**src/rtl/proc_ctrl.sv**
```systemverilog
// proc_ctrl: sequencing controller for the simple bus-mux datapath.
// Steps each instruction {op, rx, ry} through one (load/move) or three
// (add/sub) control cycles. All datapath controls are decoded from the
// registered state and IR only, so start and instr never reach an output
// combinationally.
// Optional feature: define PROC_CTRL_PENDING_EN to add a one-deep pending
// instruction slot, which allows back-to-back issue with no IDLE gap.
module proc_ctrl (
    input  logic       clk,
    input  logic       rst_n,
    input  logic       start,
    input  logic [5:0] instr,
    output logic       ready,
    output logic       busy,
    output logic [1:0] mux_sel,
    output logic [1:0] rd_addr,
    output logic [3:0] r_load,
    output logic       a_load,
    output logic       g_load,
    output logic       add_sub,
    output logic       done
);
    localparam logic [1:0] IDLE_SEL = 2'b11;
    localparam logic [1:0] SEL_EXT  = 2'b00;
    localparam logic [1:0] SEL_REG  = 2'b01;
    localparam logic [1:0] SEL_G    = 2'b10;

    typedef enum logic [1:0] {S_IDLE, S_T1, S_T2, S_T3} state_t;

    state_t     state_q, state_d;
    logic [5:0] ir_q, ir_d;
    logic [1:0] op, rx, ry;
    logic       accept;

    assign op = ir_q[5:4];
    assign rx = ir_q[3:2];
    assign ry = ir_q[1:0];

`ifdef PROC_CTRL_PENDING_EN
    logic       pend_valid_q, pend_valid_d;
    logic [5:0] pend_ir_q, pend_ir_d;

    // A new instruction fits whenever the machine is idle or the slot is free
    assign ready = (state_q == S_IDLE) || !pend_valid_q;
`else
    assign ready = (state_q == S_IDLE);
`endif

    assign busy   = (state_q != S_IDLE);
    assign accept = start && ready;

    // Datapath control decode from registered state and IR
    always_comb begin
        mux_sel = IDLE_SEL;
        rd_addr = 2'b00;
        r_load  = 4'b0000;
        a_load  = 1'b0;
        g_load  = 1'b0;
        add_sub = 1'b0;
        done    = 1'b0;
        case (state_q)
            S_T1: begin
                if (!op[1]) begin
                    // load / move finish in a single cycle
                    r_load = 4'b0001 << rx;
                    done   = 1'b1;
                    if (op[0]) begin
                        mux_sel = SEL_REG;
                        rd_addr = ry;
                    end else begin
                        mux_sel = SEL_EXT;
                    end
                end else begin
                    mux_sel = SEL_REG;
                    rd_addr = rx;
                    a_load  = 1'b1;
                end
            end
            S_T2: begin
                mux_sel = SEL_REG;
                rd_addr = ry;
                g_load  = 1'b1;
                add_sub = op[0];
            end
            S_T3: begin
                mux_sel = SEL_G;
                r_load  = 4'b0001 << rx;
                done    = 1'b1;
            end
            default: ;
        endcase
    end

    // Next-state, IR capture and pending-slot bookkeeping
    always_comb begin
        state_d = state_q;
        ir_d    = ir_q;
`ifdef PROC_CTRL_PENDING_EN
        pend_valid_d = pend_valid_q;
        pend_ir_d    = pend_ir_q;
`endif
        case (state_q)
            S_IDLE: begin
                if (accept) begin
                    ir_d    = instr;
                    state_d = S_T1;
                end
            end
            S_T1:    state_d = op[1] ? S_T2 : S_IDLE;
            S_T2:    state_d = S_T3;
            S_T3:    state_d = S_IDLE;
            default: state_d = S_IDLE;
        endcase
`ifdef PROC_CTRL_PENDING_EN
        if (done) begin
            // Chain straight into the next instruction, slot first
            if (pend_valid_q) begin
                ir_d         = pend_ir_q;
                state_d      = S_T1;
                pend_valid_d = 1'b0;
            end else if (accept) begin
                ir_d    = instr;
                state_d = S_T1;
            end
        end else if (busy && accept) begin
            pend_ir_d    = instr;
            pend_valid_d = 1'b1;
        end
`endif
    end

    // State registers with asynchronous active-low reset
    always_ff @(posedge clk or negedge rst_n) begin
        if (!rst_n) begin
            state_q <= S_IDLE;
            ir_q    <= 6'b0;
`ifdef PROC_CTRL_PENDING_EN
            pend_valid_q <= 1'b0;
            pend_ir_q    <= 6'b0;
`endif
        end else begin
            state_q <= state_d;
            ir_q    <= ir_d;
`ifdef PROC_CTRL_PENDING_EN
            pend_valid_q <= pend_valid_d;
            pend_ir_q    <= pend_ir_d;
`endif
        end
    end
endmodule
```
**config.mk**
```make
export PLATFORM = ihp-sg13g2
export DESIGN_NAME = proc_ctrl
export DESIGN_NICKNAME = d
export VERILOG_FILES = /design/src/rtl/proc_ctrl.sv
export SDC_FILE = /design/constraint.sdc
export NUM_CORES = 1
export LEC_CHECK = 0
export ABC_AREA = 1
export BUFFER_PORTS_ARGS = -buffer_cell sg13g2_buf_2
export CORE_AREA = 30 30 93 96
export DETAILED_ROUTE_END_ITERATION = 8
export DIE_AREA = 0 0 123 126
export HOLD_SLACK_MARGIN = 0.02
export MAX_ROUTING_LAYER = Metal4
export PLACE_DENSITY = 0.42
export SYNTH_ARGS = -nofsm -noshare
export SYNTH_HDL_FRONTEND = slang
export SYNTH_SLANG_ARGS = --single-unit
```
**constraint.sdc**
```tcl
create_clock -name clk -period 0.8 [get_ports clk]
set_clock_uncertainty 0.1 [all_clocks]
set_input_delay 0.08 -clock clk [delete_from_list [all_inputs] [get_ports clk]]
set_output_delay 0.08 -clock clk [all_outputs]
set_load 0.03 [all_outputs]
```
# Word level (Yosys, flattened, before mapping)
# Cells that the tools add are included.
# W data, S select, Z words.
totals:
  register_bits: 8
  input_bits: 9
  output_inout_bits: 14
  wordCells: 28
classes:
  n_eq_ne: 4
  n_shift: 1
  muxes: 17
  reduce_logical: 4
ops:
  columns: ["cell", "count"]
  rows:
  - ["$mux W2", 5]
  - ["$pmux W2 S4", 1]
  - ["$pmux W4 S2", 1]
  - ["$mux W1", 6]
  - ["$pmux W2 S3", 1]
  - ["$eq A2 B2 Y1 const B", 2]
  - ["$mux W4", 1]
  - ["$pmux W2 S2", 1]
  - ["$shl A1 B2 Y4 const A", 1]
  - ["$eq A2 B1 Y1 const B", 1]
  - ["$logic_not A2 Y1", 1]
  - ["$ne A2 B1 Y1 const B", 1]
  - ["$pmux W1 S2", 1]
  - ["$reduce_and A2 Y1", 1]
  - ["$reduce_bool A2 Y1", 1]
  - ["$logic_and A1 B1 Y1", 1]

# Logic depth before layout (Yosys ltp)
# Gate-level depths: netlist of run 1.
logic_depth:
  word_depth: 4
  ltp_mapped: 6
  mapped_depth_nobuf: 6

# Worst setup path after synthesis of run 1
# Ideal clock, no wire load.
synth_timing:
  kind: "register to output"
  start: "register state_q[1]"
  end: "output port r_load[0]"
  arrival_ns: 0.858
  required_time_ns: 0.620
  slack_ns: -0.238
  stages_incl_launch_ff: 5
  n_path_buf: 0
  cell_sequence: "dfrbpq_1 -> inv_1 -> a21oi_2 -> inv_1 -> nor3_1"
synth_via:
  elab_chain_cells: 2
  word_cells_on_any_way: 3
  classes_between: "eq/ne (2); mux (1)"
synth_rtl:
  columns: ["item", "line", "rtl"]
  rows:
  - ["start, declared", "30", "state_t state_q, state_d;"]
  - ["start signal, assigned", "142", "state_q <= state_d;"]
  - ["$eq A2 B2 Y1 / $eq A2 B1 Y1 (equally long branches)", "61", "case (state_q)"]
  - ["$pmux W4 S2 (*)", "61", null]
  - ["end, declared", "17", "output logic [3:0] r_load,"]
# Every way passes the cells marked *; elsewhere a longest branch is shown, timed or not.

# Worst setup path after layout of run 1
layout_timing:
  start: "register state_q[1]"
  end: "output port rd_addr[0]"
layout_via:
  elab_chain_cells: 2
  word_cells_on_any_way: 3
  classes_between: "eq/ne (2); mux (1)"
layout_rtl:
  columns: ["item", "line", "rtl"]
  rows:
  - ["$eq A2 B2 Y1 / $eq A2 B1 Y1 (equally long branches)", "61", null]
  - ["$pmux W2 S2 (*)", "61", null]
  - ["end, declared", "16", "output logic [1:0] rd_addr,"]
# Marked as above.

==> results of run 1 <==
## registers in the layout, summed over array words and instances, names as in the netlist
signal   flops
ir_q         6
state_q      2
## layout by cell type (no fill, tap or decap), types with 4 or more instances in the layout
cell,count
buf_1,11
inv_1,5
dfrbpq_1,4
dfrbpq_2,4
a21oi_2,4
nor3_2,5
nor2_2,8
buf_2,17
dlygate4sd3_1,7
buf_8,12
nand2_2,9
## worst max-delay path, cell delays in order (launching register included)
cell and delay, ns:
dfrbpq_2 0.21, buf_4 0.08, nor3_2 0.14, nand2_1 0.09, nand2_2 0.05, buf_8 0.08
## through the flow
step / power (mW) / instance area, um2 / setup TNS, ns
after floorplan: 1.67 / 855 / -0.649
final: 2.94 / 1570 / -2.33
after global routing: 3.12 / 1570 / -3.35
after CTS: 2.75 / 1440 / -2.31
after global placement: 2.15 / 1120 / -0.122
after detailed placement: 2.15 / 1120 / -0.124
## power groups by stage
| stage | combinational, mW | clock, mW | sequential [mW] |
|---|---|---|---|
| 5_1_grt | 1.98 | 0.204 | 0.936 |
| 6_report | 1.84 | 0.184 | 0.915 |
| 4_1_cts | 1.63 | 0.193 | 0.924 |
| 3_5_place_dp | 1.23 | 0 | 0.925 |
| 2_1_floorplan | 0.768 | 0 | 0.901 |
| 3_3_place_gp | 1.23 | 0 | 0.921 |
## cell usage after synthesis
cell type	n
nand2_2	1
nor2_1	8
nor3_2	1
o21ai_1	3
inv_1	10
nor2_2	1
dfrbpq_1	8
inv_2	1
a21o_1	1
a21oi_2	1
buf_4	1
nor3_1	4
a21oi_1	4
nand2b_1	1
nand2_1	11
## routing by layer
layer	share of wire [%]	vias up	GRT usage, %
Metal5	0	-	-
Metal2	58	199	5.29
Metal4	0.085	0	0
Metal1	-	275	-
Metal3	42	2	3.24
## cell families after synthesis
logic type,count (synthesis),synth area share (%)
AO/OA/AOI/OAI,9,11.6
flip-flops,8,50.2
AND/OR/NAND/NOR,27,28.4
buffers and inverters,12,9.77
## worst max-delay path by stage
| stage | end |
|---|---|
| after floorplan | r_load[0] |
| after global placement | rd_addr[1] |
| after detailed placement | rd_addr[1] |
| after CTS | r_load[1] |
| after global routing | rd_addr[0] |
| final | rd_addr[0] |
## layout make-up
| type | instances | area [um2] | area share (%) |
|---|---|---|---|
| repair buffers | 46 | 640 | 40.9 |
| multi-input cells | 36 | 412 | 26.3 |
| flip-flops and latches | 8 | 399 | 25.5 |
| inverters | 11 | 81.6 | 5.21 |
| clock buffers | 4 | 34.5 | 2.20 |
## what timing repair did
item                       4_1_cts  5_1_grt
hold buffers                     7        0
resized for setup               28       18
pin swaps                        2        5
hold endpoints to repair         7        0
setup endpoints to repair       20       21
setup buffers                    3        4
==> load_flow_metrics.sql, run 1 <==
INSERT INTO impl_metrics (metric_group, metric, value, unit) VALUES
('sta', 'timing.final.crit_share', '123', '%'),
('yosys', 'post_synthesis_sequential_area_ratio', '50.2', '%'),
('floorplan', 'placement_row_count', '17', ''),
('placement', 'dpl_worst_slack', '-0.0523', 'ns'),
('run_status', 'run_status', 'finished with violations', ''),
('critical_path', 'critical_path.reg2reg.endpoint', 'state_q[1]$_DFFE_PN0P_', ''),
('power', 'p_clk_share', '6.2', '%'),
('sta', 'setup_viol', '21', ''),
('clock_tree', 'number_of_buffers_added_by_the_clock_tree_synthesis_step', '3', ''),
('yosys', 'synth-warning-count', '1', ''),
('flow_run', 'cap_viol_max_count', '0', ''),
('floorplan', 'die_y', '126', 'um'),
('placement', 'gp_routability_congestion', '0.604', ''),
('yosys', 'synth.top_cells.by_area', 'dfrbpq_1 (50%), nand2_1 (10%), nor2_1 (7.4%)', ''),
('clock_tree', 'tritoncts', 'done', ''),
('route', 'detailroute.wirelength.metal4', '2', 'um'),
('route', 'avgRoutedWirePerCell', '22.3', 'um'),
('placement', 'port_buffers', '22', ''),
('layout', 'final_design_utilization', '39.1', '%'),
('power', 'internal_power', '1.83', 'mW'),
('layout', 'area_growth', '101', '%'),
('placement', 'place.detailed.instances', '88', ''),
('route', 'wl_metal3', '989', 'um'),
('global_route', 'grt_first_pass_wirelength', '3380', 'um'),
('yosys', 'synthesis.instances', '56', ''),
('yosys', 'post_synth.cell_area_avg', '13.9', 'um2'),
('layout', 'antenna_cells', '0', ''),
('critical_path', 'criticalPathCategory', 'reg -> out', ''),
('critical_path', 'timing.critical_path.required', '0.62', 'ns'),
('hold_path', 'holdCritPathClass', 'in -> async', ''),
('floorplan', 'tapCellCount', '0', ''),
('route', 'vias_per_cell', '4.53', ''),
('yosys', 'net_count_after_synthesis', '65', ''),
('critical_path', 'reg2reg_slack', '-0.16', 'ns'),
('sta', 'timing.final.hold_violations', '0', ''),
('floorplan', 'die_area', '15500', 'um2'),
('power', 'sequentialPowerShare', '31.1', '%'),
('yosys', 'ffs_latches_synth', '8', ''),
('layout', 'final_layout_size_suffix_gt1_share', '64.8', '%'),
('global_route', 'vias_in_the_first_global_route', '487', ''),
('floorplan', 'core-area', '4010', 'um2'),
('floorplan', 'initial_core_util', '19.5', '%'),
('clock_tree', 'cts-root-to-sink-buffers', '2', ''),
('route', 'drc', '0', ''),
('power', 'power_density', '1880', 'nW/um2'),
('critical_path', 'worst-r2r-cell-count', '6', ''),
('yosys', 'synth_cell_types', '15', ''),
('floorplan', 'num_io_pins', '23', ''),
('sta', 'max_freq', '1010', 'MHz'),
('power', 'sw_pwr', '1.11', 'mW'),
('clock_tree', 'clk_pin_slew_worst_paths', '0.06', 'ns'),
('power', 'leakagePower', '166', 'nW'),
('layout', 'fillerInstances', '267', ''),
('run_status', 'violations_in_the_final_reports', 'setup timing', ''),
('route', 'remaining_antenna_violation_count_after_routing', '0', ''),
('layout', 'fin_cells', '105', ''),
('yosys', 'yosysTopAreaCellShare', '50.2', '%'),
('critical_path', 'kind_of_launch_point_of_the_worst_setup_path', 'register', ''),
('placement', 'place.detailed.hpwl', '1910', 'um'),
('global_route', 'grt_antenna_before_repair', '0', ''),
('sta', 'setup_ws_post_layout', '-0.188', 'ns'),
('critical_path', 'r2r_start', 'state_q[1]$_DFFE_PN0P_', ''),
('clock_tree', 'clock_sink_count', '8', ''),
('sta', 'slew_headroom', '94.8', '%'),
('yosys', 'netlist_area', '780', 'um2'),
('critical_path', 'path_max_fanout', '4', ''),
('global_route', 'globalRouteOverflowTotal', '0', ''),
('clock_tree', 'insertion_delay', '0.16', 'ns'),
('sta', 'worst-slew-pin-transition', '0.130', 'ns'),
('power', 'comb_power_share', '62.7', '%'),
('layout', 'layout.nets', '115', '');
No activity file was read; power rests on OpenSTA's default activity.
==> run 2: changes to the inputs <==
--- a/config.mk
+++ b/config.mk
@@ -11,7 +11,6 @@
 export DETAILED_ROUTE_END_ITERATION = 8
 export DIE_AREA = 0 0 123 126
 export HOLD_SLACK_MARGIN = 0.02
-export MAX_ROUTING_LAYER = Metal4
 export PLACE_DENSITY = 0.42
 export SYNTH_ARGS = -nofsm -noshare
 export SYNTH_HDL_FRONTEND = slang
==> run 2 against run 1 <==
Net effect:
- the run still ends with setup timing unresolved
- die area did not move
- final cell count did not move
- critical path depth did not move
- routed wire length barely moved
- setup slack barely moved
- sequential share of layout area did not move
- first-iteration DRC count did not move
- combinational power barely moved
- total power barely moved
- non-clock buffer count did not move
- critical path type unchanged
- largest power group unchanged
==> load_flow_metrics.sql, run 2 (synthesis gave the netlist of run 1 again) <==
INSERT INTO impl_metrics (metric_group, metric, value, unit) VALUES
('clock_tree', 'tritoncts', 'done', ''),
('run_status', 'violations_in_the_final_reports', 'setup timing', ''),
('critical_path', 'crit_path_start', 'state_q[1]$_DFFE_PN0P_', ''),
('sta', 'slew_headroom', '94.9', '%'),
('sta', 'timing.final.crit_share', '123', '%'),
('sta', 'timing.setup.tns', '-2.41', 'ns'),
('layout', 'fin_cells', '105', ''),
('critical_path', 'critPathTopFamily', 'simple AND/OR/NAND/NOR gates', ''),
('layout', 'postLayoutCellArea', '1570', 'um2'),
('sta', 'setup_viol', '21', ''),
('hold_path', 'holdCritPathClass', 'in -> async', ''),
('placement', 'place.detailed.hpwl', '1910', 'um'),
('floorplan', 'die_area', '15500', 'um2'),
('layout', 'area_growth', '101', '%'),
('critical_path', 'worstPathCellList', 'buf_4, nor3_2, nand2_1, nand2_2, buf_8', ''),
('global_route', 'globalRouteOverflowTotal', '0', ''),
('power', 'power_density', '1880', 'nW/um2'),
('floorplan', 'initial_core_util', '19.5', '%'),
('floorplan', 'tapCellCount', '0', ''),
('power', 'leakagePower', '166', 'nW'),
('sta', 'timing.final.hold_violations', '0', ''),
('layout', 'top_regs', 'ir_q x6, state_q x2', ''),
('sta', 'timing.final.crit_period', '0.988', 'ns'),
('route', 'remaining_antenna_violation_count_after_routing', '0', ''),
('sta', 'worst-slew-pin-transition', '0.128', 'ns'),
('placement', 'dpl_worst_slack', '-0.0523', 'ns'),
('route', 'drc', '0', ''),
('layout', 'largest-register', 'ir_q', ''),
('global_route', 'grt_first_pass_wirelength', '3370', 'um'),
('critical_path', 'endpoint_kind', 'primary output', ''),
('route', 'detailedRoute.firstPassIterationCount', '2', ''),
('flow_run', 'cap_viol_max_count', '0', ''),
('clock_tree', 'number_of_buffers_added_by_the_clock_tree_synthesis_step', '3', ''),
('critical_path', 'r2r_start', 'state_q[1]$_DFFE_PN0P_', ''),
('floorplan', 'core-area', '4010', 'um2'),
('global_route', 'grt_max_degree', '9', ''),
('power', 'p_total', '2.94', 'mW'),
('critical_path', 'worst-r2r-cell-count', '6', ''),
('route', 'drt_wl_total', '2340', 'um'),
('critical_path', 'timing.critical_path.buf_inv', '2', ''),
('sta', 'grt_setup_unrepaired', 'yes', ''),
('clock_tree', 'clock_sink_count', '8', ''),
('placement', 'gp_routability_congestion', '0.491', ''),
('global_route', 'vias_in_the_first_global_route', '487', ''),
('global_route', 'track_usage', '2.07', '%'),
('route', 'avgRoutedWirePerCell', '22.3', 'um'),
('run_status', 'run_status', 'finished with violations', ''),
('power', 'vdd.ir_drop.worst', '12700', 'uV'),
('layout', 'mostFrequentLayoutCells', 'buf_2 (17), buf_8 (12), buf_1 (11)', ''),
('layout', 'final_layout_size_suffix_gt1_share', '64.8', '%'),
('placement', 'port_buffers', '22', ''),
('critical_path', 'kind_of_launch_point_of_the_worst_setup_path', 'register', ''),
('sta', 'final_number_of_max_transition_violations', '0', ''),
('critical_path', 'critical_path.reg2reg.endpoint', 'state_q[1]$_DFFE_PN0P_', ''),
('floorplan', 'die-width', '123', 'um'),
('layout', 'antenna_cells', '0', ''),
('sta', 'max_fanout_violation_count', '0', ''),
('critical_path', 'worstPathArrival', '0.81', 'ns'),
('layout', 'largest_register_ff_count', '6', ''),
('critical_path', 'cp_slowest_stage_delay', '0.21', 'ns'),
('route', 'drt_iter0_markers', '8', ''),
('layout', 'layout.nets', '115', ''),
('clock_tree', 'clk_pin_slew_worst_paths', '0.06', 'ns'),
('placement', 'post_dp_cell_area', '1120', 'um2'),
('clock_tree', 'clockRootBuffer', 'buf_2', ''),
('clock_tree', 'clock_tree.htree_level_count', '1', ''),
('floorplan', 'die_y', '126', 'um'),
('critical_path', 'timing.critical_path.required', '0.62', 'ns'),
('global_route', 'grt_antenna_before_repair', '0', ''),
('critical_path', 'path_max_fanout', '4', ''),
('layout', 'final_common_cell', 'buf_2', ''),
('clock_tree', 'insertion_delay', '0.16', 'ns'),
('clock_tree', 'cts-root-to-sink-buffers', '2', ''),
('critical_path', 'timing.critical_path.slowest_stage_cell', 'dfrbpq_2', ''),
('critical_path', 'reg2reg_slack', '-0.16', 'ns'),
('route', 'vias_per_cell', '4.52', ''),
('critical_path', 'criticalPathCategory', 'reg -> out', ''),
('floorplan', 'placement_row_count', '17', ''),
('placement', 'place.detailed.instances', '88', ''),
('sta', 'max_freq', '1010', 'MHz'),
('floorplan', 'num_io_pins', '23', ''),
('route', 'num_vias', '475', ''),
('sta', 'setup_ws_post_layout', '-0.188', 'ns');
-- run 2: cell counts in the layout (fill, tap and decap cells not counted) --
Identical to the previous run, type by type.
-- run 2: power breakdown --
part,internal (mW),switching [mW]
combinational,0.934,0.907
clock,0.0884,0.0986
sequential,0.811,0.103
-- run 2: worst max-delay path by stage --
| stage | end | slack, ns | cells past startpoint |
|---|---|---|---|
| 2_1_floorplan | r_load[0] | -0.09 | 4 |
| 3_3_place_gp | rd_addr[1] | -0.05 | 7 |
| 3_5_place_dp | rd_addr[1] | -0.05 | 7 |
| 4_1_cts | r_load[1] | -0.19 | 5 |
| 5_1_grt | rd_addr[0] | -0.24 | 5 |
| 6_report | rd_addr[0] | -0.19 | 5 |
-- run 2: worst reg2reg max path, stage by stage (launching register included) --
cell      delay [ns]
dfrbpq_2        0.21
buf_4           0.08
nor3_2          0.14
buf_2           0.12
buf_1           0.07
buf_1           0.07
nand2b_1        0.06
-- run 2: metrics by stage --
| step | util (%) | hold slack [ns] |
|---|---|---|
| 2_1_floorplan | - | 0.0770 |
| 3_3_place_gp | 28.1 | 0.155 |
| 3_5_place_dp | 28.1 | 0.157 |
| 4_1_cts | 35.9 | 0.0858 |
| 5_1_grt | 39.1 | 0.0875 |
| 6_report | 39.1 | 0.0818 |
-- run 2: what timing repair did --
action	in CTS	in global routing
pin swaps	2	5
endpoints found under the setup margin	20	21
setup buffers	3	4
hold buffers	7	0
resized for setup	28	18
endpoints found under the hold margin	7	0
-- run 2: final cells by class --
class	instances	area, um2
fillers	267	2440
clock buffers	4	34.5
flip-flops and latches	8	399
repair buffers	46	640
multi-input cells	36	412
inverters	11	81.6
-- run 2: routing by layer --
metal   track usage, %  wire [um]  up-vias
Metal1               -          -      276
Metal2            5.20       1320      197
Metal3            3.31       1020        2
Metal4               0          2        0
Metal5               0          0        -
==> run 3: changes to the inputs <==
--- a/config.mk
+++ b/config.mk
@@ -12,6 +12,7 @@
 export DIE_AREA = 0 0 123 126
 export HOLD_SLACK_MARGIN = 0.02
 export PLACE_DENSITY = 0.42
+export SETUP_SLACK_MARGIN = 0.15
 export SYNTH_ARGS = -nofsm -noshare
 export SYNTH_HDL_FRONTEND = slang
 export SYNTH_SLANG_ARGS = --single-unit
==> run 3 against run 2 <==
Net effect:
- highest routed layer unchanged
- sequential share of layout area rose by 1.9 points
- the run ends with hold timing, setup timing unresolved
- count of clock-buffer cells in the layout unchanged
- critical path type unchanged
- routed wire length down 4.4%
- register-to-register slack improved by 0.07 ns
- fmax grew 2.3%
- critical path depth stayed put
- largest cell class unchanged
- global-route usage hardly changed
==> load_flow_metrics.sql, run 3 (synthesis gave the netlist of run 1 again) <==
INSERT INTO impl_metrics (metric_group, metric, value, unit) VALUES
('critical_path', 'r2r_start', 'state_q[1]$_DFFE_PN0P_', ''),
('sta', 'final_number_of_max_transition_violations', '0', ''),
('route', 'wl_metal2', '1180', 'um'),
('layout', 'top_regs', 'ir_q x6, state_q x2', ''),
('sta', 'timing.final.crit_share', '121', '%'),
('global_route', 'vias_in_the_first_global_route', '527', ''),
('floorplan', 'placement_row_count', '17', ''),
('critical_path', 'cp-endpoint', 'r_load[3]', ''),
('critical_path', 'endpoint_kind', 'primary output', ''),
('clock_tree', 'insertion_delay', '0.15', 'ns'),
('critical_path', 'criticalPathCategory', 'reg -> out', ''),
('critical_path', 'path_max_fanout', '6', ''),
('layout', 'layout.nets', '109', ''),
('global_route', 'track_usage', '2.04', '%'),
('route', 'avgRoutedWirePerCell', '22.6', 'um'),
('sta', 'slew_headroom', '94.7', '%'),
('placement', 'dpl_worst_slack', '-0.0178', 'ns'),
('layout', 'area_growth', '86.0', '%'),
('layout', 'final_layout_size_suffix_gt1_share', '63.6', '%'),
('layout', 'mostFrequentLayoutCells', 'buf_2 (15), buf_1 (14), buf_8 (12)', ''),
('clock_tree', 'tritoncts', 'done', ''),
('sta', 'timing.setup.tns', '-2.25', 'ns'),
('route', 'drc', '0', ''),
('critical_path', 'timing.critical_path.required', '0.62', 'ns'),
('floorplan', 'num_io_pins', '23', ''),
('route', 'num_vias', '446', ''),
('sta', 'timing.final.hold_violations', '2', ''),
('critical_path', 'crit_cells', '5', ''),
('clock_tree', 'clockRootBuffer', 'buf_2', ''),
('critical_path', 'critPathTopFamily', 'flip-flops', ''),
('critical_path', 'cp_slowest_stage_delay', '0.23', 'ns'),
('critical_path', 'reg2reg_slack', '-0.09', 'ns'),
('run_status', 'run_status', 'finished with violations', ''),
('placement', 'gp_routability_congestion', '0.521', ''),
('layout', 'postLayoutCellArea', '1450', 'um2'),
('clock_tree', 'number_of_buffers_added_by_the_clock_tree_synthesis_step', '3', ''),
('floorplan', 'core-area', '4010', 'um2'),
('critical_path', 'crit_path_start', 'state_q[1]$_DFFE_PN0P_', ''),
('power', 'p_total', '2.89', 'mW'),
('critical_path', 'worstPathCellList', 'inv_2, a21oi_2, inv_2, nor3_2, buf_8', ''),
('sta', 'grt_setup_unrepaired', 'yes', ''),
('floorplan', 'initial_core_util', '19.5', '%'),
('critical_path', 'cpMostUsedCell', 'inv_2', ''),
('layout', 'antenna_cells', '0', ''),
('floorplan', 'die-width', '123', 'um'),
('route', 'vias_per_cell', '4.51', ''),
('sta', 'setup_viol', '21', ''),
('run_status', 'violations_in_the_final_reports', 'hold timing, setup timing', ''),
('placement', 'place.detailed.hpwl', '1840', 'um'),
('global_route', 'globalRouteOverflowTotal', '0', ''),
('power', 'power_density', '1990', 'nW/um2'),
('critical_path', 'timing.critical_path.slowest_stage_cell', 'dfrbpq_2', ''),
('clock_tree', 'clock_tree.htree_level_count', '1', ''),
('hold_path', 'hold-path-cell-count', '3', ''),
('floorplan', 'tapCellCount', '0', ''),
('route', 'detailedRoute.firstPassIterationCount', '4', ''),
('flow_run', 'cap_viol_max_count', '0', ''),
('global_route', 'grt_first_pass_wirelength', '3270', 'um'),
('critical_path', 'worst-r2r-cell-count', '5', ''),
('critical_path', 'worstPathArrival', '0.79', 'ns'),
('layout', 'final_common_cell', 'buf_2', ''),
('critical_path', 'kind_of_launch_point_of_the_worst_setup_path', 'register', ''),
('sta', 'max_freq', '1040', 'MHz'),
('layout', 'largest_register_ff_count', '6', ''),
('route', 'drt_iter0_markers', '7', ''),
('clock_tree', 'clock_sink_count', '8', ''),
('route', 'drt_wl_total', '2240', 'um'),
('placement', 'post_dp_cell_area', '1140', 'um2'),
('global_route', 'grt_max_degree', '9', ''),
('clock_tree', 'cts-root-to-sink-buffers', '2', ''),
('power', 'leakagePower', '172', 'nW'),
('sta', 'fin_worst_hold_slack', '-0.00378', 'ns'),
('placement', 'port_buffers', '22', ''),
('floorplan', 'die_area', '15500', 'um2'),
('hold_path', 'holdCritPathClass', 'in -> reg', ''),
('clock_tree', 'clk_pin_slew_worst_paths', '0.05', 'ns'),
('sta', 'max_fanout_violation_count', '0', ''),
('route', 'remaining_antenna_violation_count_after_routing', '0', ''),
('layout', 'largest-register', 'ir_q', ''),
('sta', 'setup_ws_post_layout', '-0.165', 'ns'),
('sta', 'timing.final.crit_period', '0.965', 'ns'),
('critical_path', 'critical_path.reg2reg.endpoint', 'ir_q[0]$_DFFE_PN0P_', ''),
('floorplan', 'die_y', '126', 'um'),
('sta', 'worst-slew-pin-transition', '0.132', 'ns'),
('route', 'wl_metal3', '1050', 'um'),
('critical_path', 'timing.critical_path.buf_inv', '3', ''),
('route', 'detailroute.wirelength.metal4', '14', 'um'),
('global_route', 'grt_antenna_before_repair', '0', ''),
('power', 'vdd.ir_drop.worst', '9920', 'uV');
## run 3: timing repair
action | in CTS | in global routing
pin swaps | 3 | 2
setup buffers | 5 | 2
resized for setup | 22 | 15
endpoints found under the setup margin | 22 | 22
endpoints found under the hold margin | 6 | 6
## run 3: how the worst min path moves through the flow
stage                   from                  end  slack [ns]
floorplan              rst_n  ir_q[0]$_DFFE_PN0P_        0.08
global placement    instr[1]  ir_q[1]$_DFFE_PN0P_        0.16
detailed placement  instr[5]  ir_q[5]$_DFFE_PN0P_        0.15
CTS                 instr[0]  ir_q[0]$_DFFE_PN0P_       -0.01
global route        instr[3]  ir_q[3]$_DFFE_PN0P_       -0.01
finish              instr[5]  ir_q[5]$_DFFE_PN0P_      -0.004
## run 3: layout make-up
cell class,count,area [um2]
Fill cell,273,2560
Timing Repair Buffer,40,530
Multi-Input combinational cell,36,405
Sequential cell,8,397
Inverter,11,85.3
Clock buffer,4,34.5
## run 3: power by group
part / internal [mW] / switching (mW)
Clock: 0.0881 / 0.0860
Sequential: 0.808 / 0.115
Combinational: 0.899 / 0.891
Total: 1.79 / 1.09
## run 3: stage by stage
| step | std cells | util, % |
|---|---|---|
| 4_1_cts | 97 | 33.4 |
| 2_1_floorplan | 56 | - |
| 3_3_place_gp | 88 | 28.4 |
| 6_report | 99 | 36.2 |
| 5_1_grt | 99 | 36.2 |
| 3_5_place_dp | 88 | 28.4 |
## run 3: per-layer routing
metal / up-vias / part of all wire (%) / GRT usage, %
Metal5: - / 0 / 0
Metal4: 0 / 0.62 / 0
Metal3: 2 / 47 / 3.71
Metal2: 180 / 52 / 4.54
Metal1: 264 / - / -
## run 3: worst register-to-register path: stages (launching register included)
cell and delay (ns):
dfrbpq_2 0.23, buf_1 0.09, nor2_2 0.06, nand2_2 0.11
buf_8 0.11, o21ai_1 0.08
